==> config.mk <==
export PLATFORM = ihp-sg13g2
export DESIGN_NAME = sc_level_progress_counter
export DESIGN_NICKNAME = d
export VERILOG_FILES = /design/src/rtl/sc_level_progress_counter.sv
export SDC_FILE = /design/constraint.sdc
export NUM_CORES = 1
export LEC_CHECK = 0
export BUFFER_PORTS_ARGS = -buffer_cell sg13g2_buf_4
export CAP_MARGIN = 20
export CORE_MARGIN = 25
export CORE_UTILIZATION = 60
export DETAILED_ROUTE_END_ITERATION = 7
export PLACE_DENSITY = 0.83
export SKIP_CTS_REPAIR_TIMING = 1
export SYNTH_ARGS = -nofsm -noshare
export SYNTH_HDL_FRONTEND = slang
export SYNTH_SLANG_ARGS = --single-unit
==> constraint.sdc <==
create_clock -name SC_LEVEL_STATEMACHINE_CLOCK_50 -period 3.4 [get_ports SC_LEVEL_STATEMACHINE_CLOCK_50]
set_clock_uncertainty 0.2 [all_clocks]
set_input_delay 0.17 -clock SC_LEVEL_STATEMACHINE_CLOCK_50 [delete_from_list [all_inputs] [get_ports SC_LEVEL_STATEMACHINE_CLOCK_50]]
set_output_delay 0.17 -clock SC_LEVEL_STATEMACHINE_CLOCK_50 [all_outputs]
set_load 0.03 [all_outputs]
==> src/rtl/sc_level_progress_counter.sv <==
// sc_level_progress_counter
// Datapath/counter end of the level-control handshake: owns the current level,
// the in-level progress count, the elapsed-tick count and the T0 prescaler.
// All strobe inputs are active low; all outputs are registered.

module sc_level_progress_counter #(
  parameter int unsigned LEVEL_WIDTH     = 3,
  parameter int unsigned PROGRESS_TARGET = 20,
  parameter int unsigned PRESCALER_WIDTH = 26,
  parameter int unsigned T0_PERIOD_L1    = 25000000,
  parameter int unsigned T0_PERIOD_L2    = 12500000,
  parameter int unsigned T0_PERIOD_L3    = 6250000
) (
  input  logic                   SC_LEVEL_STATEMACHINE_CLOCK_50,
  input  logic                   SC_LEVEL_STATEMACHINE_RESET_InHigh,
  input  logic                   Start_InLow,
  input  logic                   LevelFinished_InLow,
  input  logic                   FinishedGame_InLow,
  input  logic                   UpCount_InLow,
  input  logic                   ProgressUpCount_InLow,
  output logic [LEVEL_WIDTH-1:0] CurrentLevel_Out,
  output logic [4:0]             LvlProgressCount_Out,
  output logic [7:0]             ElapsedCount_Out,
  output logic                   T0_OutLow,
  output logic                   Playing_Out
);

  typedef enum logic [1:0] {
    IDLE    = 2'd0,
    PLAY    = 2'd1,
    ADVANCE = 2'd2,
    DONE    = 2'd3
  } state_t;

  localparam logic [LEVEL_WIDTH-1:0]     LEVEL_ZERO   = '0;
  localparam logic [LEVEL_WIDTH-1:0]     LEVEL_ONE    = LEVEL_WIDTH'(1);
  localparam logic [LEVEL_WIDTH-1:0]     LEVEL_TWO    = LEVEL_WIDTH'(2);
  localparam logic [LEVEL_WIDTH-1:0]     LEVEL_THREE  = LEVEL_WIDTH'(3);
  localparam logic [LEVEL_WIDTH-1:0]     LEVEL_END    = LEVEL_WIDTH'(4);
  localparam logic [LEVEL_WIDTH-1:0]     LEVEL_STEP   = LEVEL_WIDTH'(1);
  localparam logic [4:0]                 PROGRESS_MAX = 5'(PROGRESS_TARGET);
  localparam logic [PRESCALER_WIDTH-1:0] PRESC_STEP   = PRESCALER_WIDTH'(1);
  localparam logic [PRESCALER_WIDTH-1:0] LAST_L1      = PRESCALER_WIDTH'(T0_PERIOD_L1 - 1);
  localparam logic [PRESCALER_WIDTH-1:0] LAST_L2      = PRESCALER_WIDTH'(T0_PERIOD_L2 - 1);
  localparam logic [PRESCALER_WIDTH-1:0] LAST_L3      = PRESCALER_WIDTH'(T0_PERIOD_L3 - 1);

  state_t                     state;
  logic [PRESCALER_WIDTH-1:0] prescaler;
  logic [PRESCALER_WIDTH-1:0] prescalerLast;
  logic                       prescalerWrap;
  logic                       startReq;
  logic                       levelFinish;
  logic                       gameFinish;
  logic                       upCount;
  logic                       progressUp;

  assign startReq    = ~Start_InLow;
  assign levelFinish = ~LevelFinished_InLow;
  assign gameFinish  = ~FinishedGame_InLow;
  assign upCount     = ~UpCount_InLow;
  assign progressUp  = ~ProgressUpCount_InLow;

  // Terminal prescaler value for the T0 period of the current level.
  always_comb begin
    prescalerLast = LAST_L1;
    case (CurrentLevel_Out)
      LEVEL_TWO:   prescalerLast = LAST_L2;
      LEVEL_THREE: prescalerLast = LAST_L3;
      default:     prescalerLast = LAST_L1;
    endcase
    prescalerWrap = (prescaler == prescalerLast);
  end

  // Level state machine with registered counters and outputs.
  always_ff @(posedge SC_LEVEL_STATEMACHINE_CLOCK_50 or posedge SC_LEVEL_STATEMACHINE_RESET_InHigh) begin
    if (SC_LEVEL_STATEMACHINE_RESET_InHigh) begin
      state                <= IDLE;
      CurrentLevel_Out     <= LEVEL_ZERO;
      LvlProgressCount_Out <= '0;
      ElapsedCount_Out     <= '0;
      T0_OutLow            <= 1'b1;
      Playing_Out          <= 1'b0;
      prescaler            <= '0;
    end else begin
      case (state)
        IDLE: begin
          LvlProgressCount_Out <= '0;
          ElapsedCount_Out     <= '0;
          prescaler            <= '0;
          T0_OutLow            <= 1'b1;
          Playing_Out          <= 1'b0;
          if (startReq) begin
            CurrentLevel_Out <= LEVEL_ONE;
            state            <= PLAY;
            Playing_Out      <= 1'b1;
          end
        end

        PLAY: begin
          if (levelFinish || gameFinish) begin
            // A finish in the same cycle as a terminal count swallows the tick.
            T0_OutLow   <= 1'b1;
            prescaler   <= '0;
            Playing_Out <= 1'b0;
            if (levelFinish) begin
              LvlProgressCount_Out <= '0;
              ElapsedCount_Out     <= '0;
            end
            if (gameFinish || CurrentLevel_Out == LEVEL_THREE) begin
              CurrentLevel_Out <= LEVEL_END;
              state            <= DONE;
            end else begin
              CurrentLevel_Out <= CurrentLevel_Out + LEVEL_STEP;
              state            <= ADVANCE;
            end
          end else begin
            T0_OutLow   <= ~prescalerWrap;
            prescaler   <= prescalerWrap ? '0 : prescaler + PRESC_STEP;
            Playing_Out <= 1'b1;
            if (progressUp && LvlProgressCount_Out < PROGRESS_MAX)
              LvlProgressCount_Out <= LvlProgressCount_Out + 5'd1;
            if (upCount && ElapsedCount_Out != 8'hFF)
              ElapsedCount_Out <= ElapsedCount_Out + 8'd1;
          end
        end

        ADVANCE: begin
          // Wait for strobe release so one held finish yields one level step.
          prescaler   <= '0;
          T0_OutLow   <= 1'b1;
          Playing_Out <= 1'b0;
          if (!levelFinish) begin
            state       <= PLAY;
            Playing_Out <= 1'b1;
          end
        end

        DONE: begin
          CurrentLevel_Out <= LEVEL_END;
          T0_OutLow        <= 1'b1;
          Playing_Out      <= 1'b0;
          prescaler        <= '0;
        end

        default: begin
          state       <= IDLE;
          T0_OutLow   <= 1'b1;
          Playing_Out <= 1'b0;
        end
      endcase
    end
  end

endmodule
==> results of run 1 <==
where the power goes:
| group | total (mW) | internal (mW) | switching, mW |
|---|---|---|---|
| clock network | 0.215 | 0.0991 | 0.116 |
| registers | 0.806 | 0.777 | 0.0292 |
| logic | 0.160 | 0.0610 | 0.0988 |
| total | 1.18 | 0.937 | 0.244 |
per-layer routing:
layer   vias up  wire length [µm]  share of wire
Metal1     1072                 -              -
Metal2      937              4410           0.54
Metal3       41              3540           0.44
Metal4        0               185          0.023
Metal5        -                 0              0
state kept, by name (all words and copies together), names as in the netlist:
| name | flops |
|---|---|
| CurrentLevel_Out | 3 |
| ElapsedCount_Out | 8 |
| LvlProgressCount_Out | 5 |
| Playing_Out | 1 |
| T0_OutLow | 1 |
| prescaler | 26 |
| state | 2 |
cell usage after synthesis:
master | instances | area share
buf_1 | 5 | 0.0078
nand2b_1 | 4 | 0.0078
and2_1 | 10 | 0.020
buf_16 | 1 | 0.0098
nor3_2 | 11 | 0.039
nor2b_1 | 4 | 0.0078
nand3_1 | 20 | 0.039
a221oi_1 | 1 | 0.0031
a21oi_1 | 7 | 0.014
nor2b_2 | 1 | 0.0027
o21ai_1 | 19 | 0.037
and3_1 | 3 | 0.0082
or2_1 | 3 | 0.0059
and3_2 | 1 | 0.0027
buf_2 | 5 | 0.0098
nor3_1 | 17 | 0.033
and4_1 | 7 | 0.022
mux2_1 | 1 | 0.0039
inv_1 | 14 | 0.016
buf_4 | 1 | 0.0031
nor2_1 | 26 | 0.041
xor2_1 | 18 | 0.056
buf_8 | 1 | 0.0051
nand2_1 | 13 | 0.020
nor4_1 | 2 | 0.0047
nand3b_1 | 3 | 0.0082
xnor2_1 | 14 | 0.044
a22oi_1 | 3 | 0.0070
dfrbpq_1 | 46 | 0.49
nand4_1 | 15 | 0.035
through the flow:
step	worst slack [ps]	instance area, µm²
global route	1590	5110
CTS	1740	5090
floorplan	2000	4640
detailed placement	1760	4950
global placement	1790	4950
finish	1710	5110
layout make-up:
| type | instances | area, µm² |
|---|---|---|
| Multi-Input combinational cell | 203 | 2140 |
| Inverter | 14 | 76.2 |
| Fill cell | 355 | 2160 |
| Clock inverter | 2 | 10.9 |
| Clock buffer | 9 | 131 |
| Timing Repair Buffer | 43 | 495 |
| Sequential cell | 46 | 2250 |
final timing paths:
check | endpoint | slack (ps) | cells after the start
min reg2reg | ElapsedCount_Out[7] | 110 | 2
max reg2reg | prescaler[14] | 1710 | 5
max in group asynchronous | prescaler[22] | 2140 | 5
min | Playing_Out | 5 | 5
max | prescaler[14] | 1710 | 5
min in group asynchronous | prescaler[3] | 60 | 2
logic make-up (layout without fill, tap and decap cells):
| family | count (synthesis) | in the layout | synth area share |
|---|---|---|---|
| DFF | 46 | 46 | 0.486 |
| and+or+nand+nor | 140 | 140 | 0.297 |
| buffers and inverters | 27 | 68 | 0.0520 |
| AOI/OAI and AO/OA | 30 | 30 | 0.0610 |
| muxes | 1 | 1 | 0.00391 |
| xor gates and xnor gates | 32 | 32 | 0.100 |
worst max-delay path, cell delays in order, from the launching register on:
cell      delay [ps]
dfrbpq_1         230
and4_1           260
nand4_1          410
nor3_1           260
xnor2_1          120
nor3_1            90
==> results.md, run 1 <==
- Crit. Startpoint: prescaler[0]
- Root Driver: buf_4
- CTS sink count: 46
- Routed Antenna Nets: 0
- Crit path max fanout: 8
- Core Region: 7260 µm²
- Routed wire per std cell: 25.6 µm
- Final-report setup violation count: 0
- Worst EP required: 3290 ps
- N_diodes: 0
- Remaining Overflow, GRT: 0
- Leakage power: 159 nW
- FF-to-FF Start: prescaler[0]
- First-pass GRT wire length: 13.1 mm
- Gr busiest metal: Metal2
- Metal4 Resource Use GR: 0
- Final period util: 0.498
- Max cap viols: 0
- Most common cell after layout, fill and taps aside: dfrbpq_1
- Layout area overhead: 10.2%
- Largest net degree at the start of global routing: 9
- Fin util: 0.703
- DRT Pass-1 Iters: 4
- All-layer global routing usage: 0.0591
- PwrDens: 231 nW/µm²
- Peak VDD IR: 2.95 mV
- Slew @ Worst Pin: 419 ps
- Library cells used by synthesis: 30
- Classification of the worst setup path: reg -> reg
- Initial DRC Count: 179
- Initial antenna violation count: 0
- Via count: 2050
- Setup crit start kind: register
- Buffer depth of the longest clock path: 2
- H-tree levels: 3
- # DRC: 0
- Layout cell share with drive strength beyond 1: 0.145
- Post-Layout Cell Count: 317
- Starting density of the core: 0.638
- Tap Cells: 0
- HP Class: in -> reg
- Clock Latency Late Sink: 230 ps
- Worst Path Arrival: 1590 ps
- Detailed Route WL: 8.13 mm
- Grt Metal3 use: 0.0892
- Die Span Y: 138 µm
- Slew Viols, Final: 0
- Commonest cells after routing, fill and taps aside: 46 x dfrbpq_1, 33 x buf_4, 26 x nor2_1, 20 x nand3_1, 19 x o21ai_1
- Vias in the first global route: 2063
- Nets@finish: 324
- Mean Syn Cell Area: 16.8 µm²
- Hold Vio Cnt, Final: 0
- Outcome: completed
- CTS Buf Count: 9
- Seq cells post-synth: 46
- Setup TNS: 0 ps
- PortBufs: 24
- Synthesized cell area: 4640 µm²
- Hold_sp: LevelFinished_InLow
- Yosys warnings: 1
- Post-DP HPWL: 6.26 mm
- Synth Instances: 276
- Tot Pwr: 1.18 mW
- Inst Count DP: 305
- Die Width: 138 µm
- RSZ-0062 raised after global routing: no
- Syn Nets: 283
- CP Capture Type: register
- Metal2 usage: 0.154
- Cell row count: 22
- TritonCTS clock tree: done
- Max-fanout violation count: 0
- Min Clock Period, post-route: 1690 ps
- Slew HR: 0.833
- WHS: 5.39 ps
- Peak Freq: 591 MHz
- Vias per cell: 6.47
- GPL Wtd Cong: 0.474
- Sequential-to-total area share from yosys stat: 0.486
- Num ports: 25
- Die area: 19000 µm²
- Clk slew on worst S/H paths: 50 ps
Power figures use the tool's default switching activity.
==> run 2: changes to the inputs <==
--- a/config.mk
+++ b/config.mk
@@ -8,9 +8,9 @@
 export BUFFER_PORTS_ARGS = -buffer_cell sg13g2_buf_4
 export CAP_MARGIN = 20
 export CORE_MARGIN = 25
-export CORE_UTILIZATION = 60
+export CORE_UTILIZATION = 59
 export DETAILED_ROUTE_END_ITERATION = 7
-export PLACE_DENSITY = 0.83
+export PLACE_DENSITY = 0.81
 export SKIP_CTS_REPAIR_TIMING = 1
 export SYNTH_ARGS = -nofsm -noshare
 export SYNTH_HDL_FRONTEND = slang
==> constraint.sdc (replaced) <==
create_clock -name SC_LEVEL_STATEMACHINE_CLOCK_50 -period 1.6 [get_ports SC_LEVEL_STATEMACHINE_CLOCK_50]
set_clock_uncertainty 0.2 [all_clocks]
set_input_delay 0.08 -clock SC_LEVEL_STATEMACHINE_CLOCK_50 [delete_from_list [all_inputs] [get_ports SC_LEVEL_STATEMACHINE_CLOCK_50]]
set_output_delay 0.08 -clock SC_LEVEL_STATEMACHINE_CLOCK_50 [all_outputs]
set_load 0.03 [all_outputs]
==> results.md, run 2 (synthesis gave the netlist of run 1 again) <==
- Outcome: completed (unchanged)
- Crit path max fanout: 6 (was 8)
- GPL Wtd Cong: 0.504 (was 0.474)
- PwrDens: 474 nW/µm² (was 231 nW/µm²)
- PortBufs: 24 (unchanged)
- Buffer depth of the longest clock path: 2 (unchanged)
- Vias per cell: 6.19 (was 6.47)
- Largest Register: prescaler (unchanged)
- First-pass GRT wire length: 12.6 mm (was 13.1 mm)
- Post-DP HPWL: 6.17 mm (was 6.26 mm)
- Min Clock Period, post-route: 1510 ps (was 1690 ps)
- # DRC: 0 (unchanged)
- TritonCTS clock tree: done (unchanged)
- Worst Path Arrival: 1410 ps (was 1590 ps)
- CP Capture Type: register (unchanged)
- Slew @ Worst Pin: 334 ps (was 419 ps)
- Leakage power: 173 nW (was 159 nW)
- Clk slew on worst S/H paths: 40 ps (was 50 ps)
- Initial antenna violation count: 0 (unchanged)
- Peak VDD IR: 3.59 mV (was 2.95 mV)
- Worst path most repeated cell: and4_1 (was nor3_1)
- Largest registers: prescaler x26, ElapsedCount_Out x8, LvlProgressCount_Out x5 (unchanged)
- Initial DRC Count: 160 (was 179)
- Commonest cells after routing, fill and taps aside: 46 x dfrbpq_1, 33 x buf_4, 26 x nor2_1, 26 x buf_1, 20 x nand3_1 (was 46 x dfrbpq_1, 33 x buf_4, 26 x nor2_1, 20 x nand3_1, 19 x o21ai_1)
- Max FFs per register: 26 (unchanged)
- Die Width: 139 µm (was 138 µm)
- Classification of the worst setup path: reg -> reg (unchanged)
- Num ports: 25 (unchanged)
- Nets@finish: 340 (was 324)
- Max-fanout violation count: 0 (unchanged)
- Most common cell after layout, fill and taps aside: dfrbpq_1 (unchanged)
- Die area: 19200 µm² (was 19000 µm²)
- Fill count: 370 (was 355)
- CTS sink count: 46 (unchanged)
- Routed wire per std cell: 23.7 µm (was 25.6 µm)
- Die Span Y: 139 µm (was 138 µm)
- Starting density of the core: 0.607 (was 0.638)
- Root Driver: buf_4 (unchanged)
- Slew HR: 0.867 (was 0.833)
- Largest net degree at the start of global routing: 9 (unchanged)
- Routed Antenna Nets: 0 (unchanged)
- All-layer global routing usage: 0.0567 (was 0.0591)
- Vias in the first global route: 2010 (was 2063)
- Inst Count DP: 316 (was 305)
- Worst EP required: 1500 ps (was 3290 ps)
- Hold Vio Cnt, Final: 0 (unchanged)
- Setup crit start kind: register (unchanged)
- RSZ-0062 raised after global routing: no (unchanged)
- Post-Layout Cell Count: 333 (was 317)
- CTS Buf Count: 9 (unchanged)
- Final-report setup violation count: 0 (unchanged)
- Max cap viols: 0 (unchanged)
- Via count: 2062 (was 2050)
- Setup TNS: 0 ps (unchanged)
- H-tree levels: 3 (unchanged)
- HP Class: in -> async (was in -> reg)
- N_diodes: 0 (unchanged)
- Cell row count: 23 (was 22)
- Layout cell share with drive strength beyond 1: 0.153 (was 0.145)
- Tap Cells: 0 (unchanged)
- DRT Pass-1 Iters: 4 (unchanged)
- Slew Viols, Final: 0 (unchanged)
- R2R cell count: 6 (was 5)
- Layout area overhead: 14.3% (was 10.2%)
- Detailed Route WL: 7.90 mm (was 8.13 mm)
- Remaining Overflow, GRT: 0 (unchanged)
- Final period util: 0.943 (was 0.498)
- Register area: 2250 µm² (unchanged)
- Peak Freq: 663 MHz (was 591 MHz)
- Slowest stage cell, crit path: and4_2 (was nand4_1)
- Core Region: 7640 µm² (was 7260 µm²)
- Crit-path cells: and3_2 > and4_1 > and4_1 > and4_2 > buf_2 > nor3_1 (was and4_1 > nand4_1 > nor3_1 > xnor2_1 > nor3_1)
- Clock Latency Late Sink: 220 ps (was 230 ps)
- Worst path max stage delay: 250 ps (was 410 ps)
- Multi-input gate area in the final layout: 2140 µm² (about the same)
## run 2: per-stage QoR
step / setup WS [ps] / utilization / area, µm² / power, mW / hold WS (ps)
after floorplan: 201 / - / 4640 / 1.93 / 33.3
after global routing: 22.0 / 0.694 / 5300 / 2.60 / 19.8
after detailed placement: 50.8 / 0.663 / 5070 / 2.08 / 108
after CTS: 41.1 / 0.682 / 5210 / 2.52 / -104
final: 91.7 / 0.694 / 5300 / 2.51 / 5.23
after global placement: 116 / 0.663 / 5070 / 2.07 / 97.2
## run 2: path summary, 6_finish.rpt
check | startpoint | endpoint | slack [ps]
min in group SC_LEVEL_STATEMACHINE_CLOCK_50 | ProgressUpCount_InLow | LvlProgressCount_Out[4] | 20
setup / recovery | prescaler[18] | prescaler[14] | 90
hold reg to reg | LvlProgressCount_Out[4] | LvlProgressCount_Out[4] | 120
setup reg to reg | prescaler[18] | prescaler[14] | 90
hold / removal | SC_LEVEL_STATEMACHINE_RESET_InHigh | prescaler[16] | 5
max in group asynchronous | SC_LEVEL_STATEMACHINE_RESET_InHigh | prescaler[25] | 820
## run 2: final cells by class
type | instances | share of cell area
clock buffer | 9 | 0.0246
clock inverter | 2 | 0.00205
inverter | 14 | 0.0144
multi-input combinational | 203 | 0.405
sequential | 46 | 0.425
timing repair buffer | 59 | 0.129
## run 2: per-layer routing
layer   global-route usage  up-vias  wire, µm
Metal1                   -     1114         -
Metal2               0.158      902      4450
Metal4            0.000707        0       254
Metal3              0.0780       46      3200
Metal5                   0        -         0
## run 2: worst max-delay path: cells and delay by family, from the launching register on
family / cells / cell delay, ps
simple gates: 5 / 820
flops: 1 / 220
buf+inv: 1 / 150
## run 2: power breakdown
part           switching (mW)  internal (mW)
combinational           0.218          0.140
sequential             0.0605           1.65
clock                   0.230          0.210
total                   0.509           2.00
==> run 3: changes to the inputs <==
--- a/config.mk
+++ b/config.mk
@@ -8,9 +8,8 @@
 export BUFFER_PORTS_ARGS = -buffer_cell sg13g2_buf_4
 export CAP_MARGIN = 20
 export CORE_MARGIN = 25
-export CORE_UTILIZATION = 59
+export CORE_UTILIZATION = 30
 export DETAILED_ROUTE_END_ITERATION = 7
-export PLACE_DENSITY = 0.81
 export SKIP_CTS_REPAIR_TIMING = 1
 export SYNTH_ARGS = -nofsm -noshare
 export SYNTH_HDL_FRONTEND = slang
==> results.md, run 3 (synthesis gave the netlist of run 1 again) <==
- Outcome: completed (unchanged)
- Worst EP required: 1500 ps (about the same)
- Routed Antenna Nets: 0 (unchanged)
- Hold path depth: 5
- Max FFs per register: 26 (unchanged)
- Initial DRC Count: 67 (was 160)
- Cell row count: 32 (was 23)
- Worst Path Arrival: 1350 ps (was 1410 ps)
- Core Region: 15000 µm² (was 7640 µm²)
- All-layer global routing usage: 0.0364 (was 0.0567)
- Largest net degree at the start of global routing: 9 (unchanged)
- Commonest cells after routing, fill and taps aside: 46 x dfrbpq_1, 33 x buf_4, 28 x buf_1, 26 x nor2_1, 20 x nand3_1 (was 46 x dfrbpq_1, 33 x buf_4, 26 x nor2_1, 26 x buf_1, 20 x nand3_1)
- Die Width: 174 µm (was 139 µm)
- Clk slew on worst S/H paths: 50 ps (was 40 ps)
- Starting density of the core: 0.310 (was 0.607)
- Metal4 Resource Use GR: 0 (was 0.000707)
- Remaining Overflow, GRT: 0 (unchanged)
- Grt Metal3 use: 0.0556 (was 0.0780)
- HP Class: in -> reg (was in -> async)
- H-tree levels: 3 (unchanged)
- Max cap viols: 0 (unchanged)
- Post-DP HPWL: 6.26 mm (was 6.17 mm)
- Die Span Y: 174 µm (was 139 µm)
- CTS sink count: 46 (unchanged)
- Layout cell share with drive strength beyond 1: 0.147 (was 0.153)
- Via count: 2089 (was 2062)
- CP Capture Type: register (unchanged)
- Worst path max stage delay: 320 ps (was 250 ps)
- Gr busiest metal: Metal2 (unchanged)
- Fin util: 0.353 (was 0.694)
- Max-fanout violation count: 0 (unchanged)
- Peak Freq: 691 MHz (was 663 MHz)
- PortBufs: 24 (unchanged)
- Setup crit start kind: register (unchanged)
- Metal2 usage: 0.0944 (was 0.158)
- Tap Cells: 0 (unchanged)
- Crit path max fanout: 6 (unchanged)
- TritonCTS clock tree: done (unchanged)
- Num ports: 25 (unchanged)
- Routed wire per std cell: 24.0 µm (was 23.7 µm)
- RSZ-0062 raised after global routing: no (unchanged)
- Leakage power: 624 nW (was 173 nW)
- # DRC: 0 (unchanged)
- DRT Pass-1 Iters: 4 (unchanged)
- Final-report setup violation count: 0 (unchanged)
- Initial antenna violation count: 0 (unchanged)
- Peak VDD IR: 7.52 mV (was 3.59 mV)
- Buffer depth of the longest clock path: 2 (unchanged)
- PwrDens: 477 nW/µm² (was 474 nW/µm²)
- Classification of the worst setup path: reg -> reg (unchanged)
- Slew HR: 0.860 (was 0.867)
- Vias per cell: 6.25 (was 6.19)
- Largest registers: prescaler x26, ElapsedCount_Out x8, LvlProgressCount_Out x5 (unchanged)
- Inst Count DP: 316 (unchanged)
- Slew @ Worst Pin: 352 ps (was 334 ps)
- GPL Wtd Cong: 0.468 (was 0.504)
- Setup TNS: 0 ps (unchanged)
- Root Driver: buf_4 (unchanged)
- CTS Buf Count: 9 (unchanged)
- N_diodes: 0 (unchanged)
- Post-Layout Cell Count: 334 (was 333)
- Min Clock Period, post-route: 1450 ps (was 1510 ps)
- Layout area overhead: 14.0% (was 14.3%)
- R2R cell count: 5 (was 6)
- Largest Register: prescaler (unchanged)
- Vias in the first global route: 2215 (was 2010)
- Clock Latency Late Sink: 230 ps (was 220 ps)
- Detailed Route WL: 8.02 mm (was 7.90 mm)
- Crit-path cells: nor2b_1 > nand3b_1 > nor3_1 > nand3_1 > o21ai_1 (was and3_2 > and4_1 > and4_1 > and4_2 > buf_2 > nor3_1)
- Most common cell after layout, fill and taps aside: dfrbpq_1 (unchanged)
- Slew Viols, Final: 0 (unchanged)
- Nets@finish: 341 (was 340)
- Die area: 30400 µm² (was 19200 µm²)
- First-pass GRT wire length: 13.2 mm (was 12.6 mm)
- Final period util: 0.904 (was 0.943)
- Slowest stage cell, crit path: nor3_1 (was and4_2)
- Hold Vio Cnt, Final: 0 (unchanged)
[run 3: cell type report]
type	instances	area (µm²)
clock buffer	9	131
clock inverter	2	10.9
fill	975	9690
inverter	14	76.2
multi-input combinational	203	2140
sequential	46	2250
timing repair buffer	60	675
[run 3: stage by stage]
stage / cell area [µm²] / power [mW] / setup WS [ps] / hold slack, ps
global route: 5290 / 2.63 / 5.45 / 27.0
finish: 5290 / 2.52 / 154 / 19.8
CTS: 5190 / 2.53 / 68.3 / -105
global placement: 5050 / 2.07 / 102 / 94.3
detailed placement: 5050 / 2.08 / 80.8 / 109
floorplan: 4640 / 1.93 / 201 / 33.3
[run 3: worst paths after layout]
path	startpoint	to	slack, ps
max in group asynchronous	SC_LEVEL_STATEMACHINE_RESET_InHigh	ElapsedCount_Out[5]	420
hold reg to reg	ElapsedCount_Out[7]	ElapsedCount_Out[7]	120
min in group asynchronous	SC_LEVEL_STATEMACHINE_RESET_InHigh	prescaler[5]	370
hold / removal	ProgressUpCount_InLow	LvlProgressCount_Out[3]	20
setup reg to reg	state[1]	LvlProgressCount_Out[2]	150
setup / recovery	state[1]	LvlProgressCount_Out[2]	150
[run 3: per-layer routing]
metal   vias up  routed length, µm
Metal5        -                  0
Metal4        0                 78
Metal3       23               3440
Metal2      956               4500
Metal1     1110                  -
[run 3: critical path: cells and delay by family, from the launching register on]
family          cells  cell delay, ps
compound gates      1              90
flops               1             220
simple gates        4             820
[run 3: report_power, final]
| part | internal, mW | switching [mW] |
|---|---|---|
| Clock | 0.210 | 0.248 |
| Combinational | 0.137 | 0.212 |
| Sequential | 1.65 | 0.0620 |
| Total | 2.00 | 0.521 |
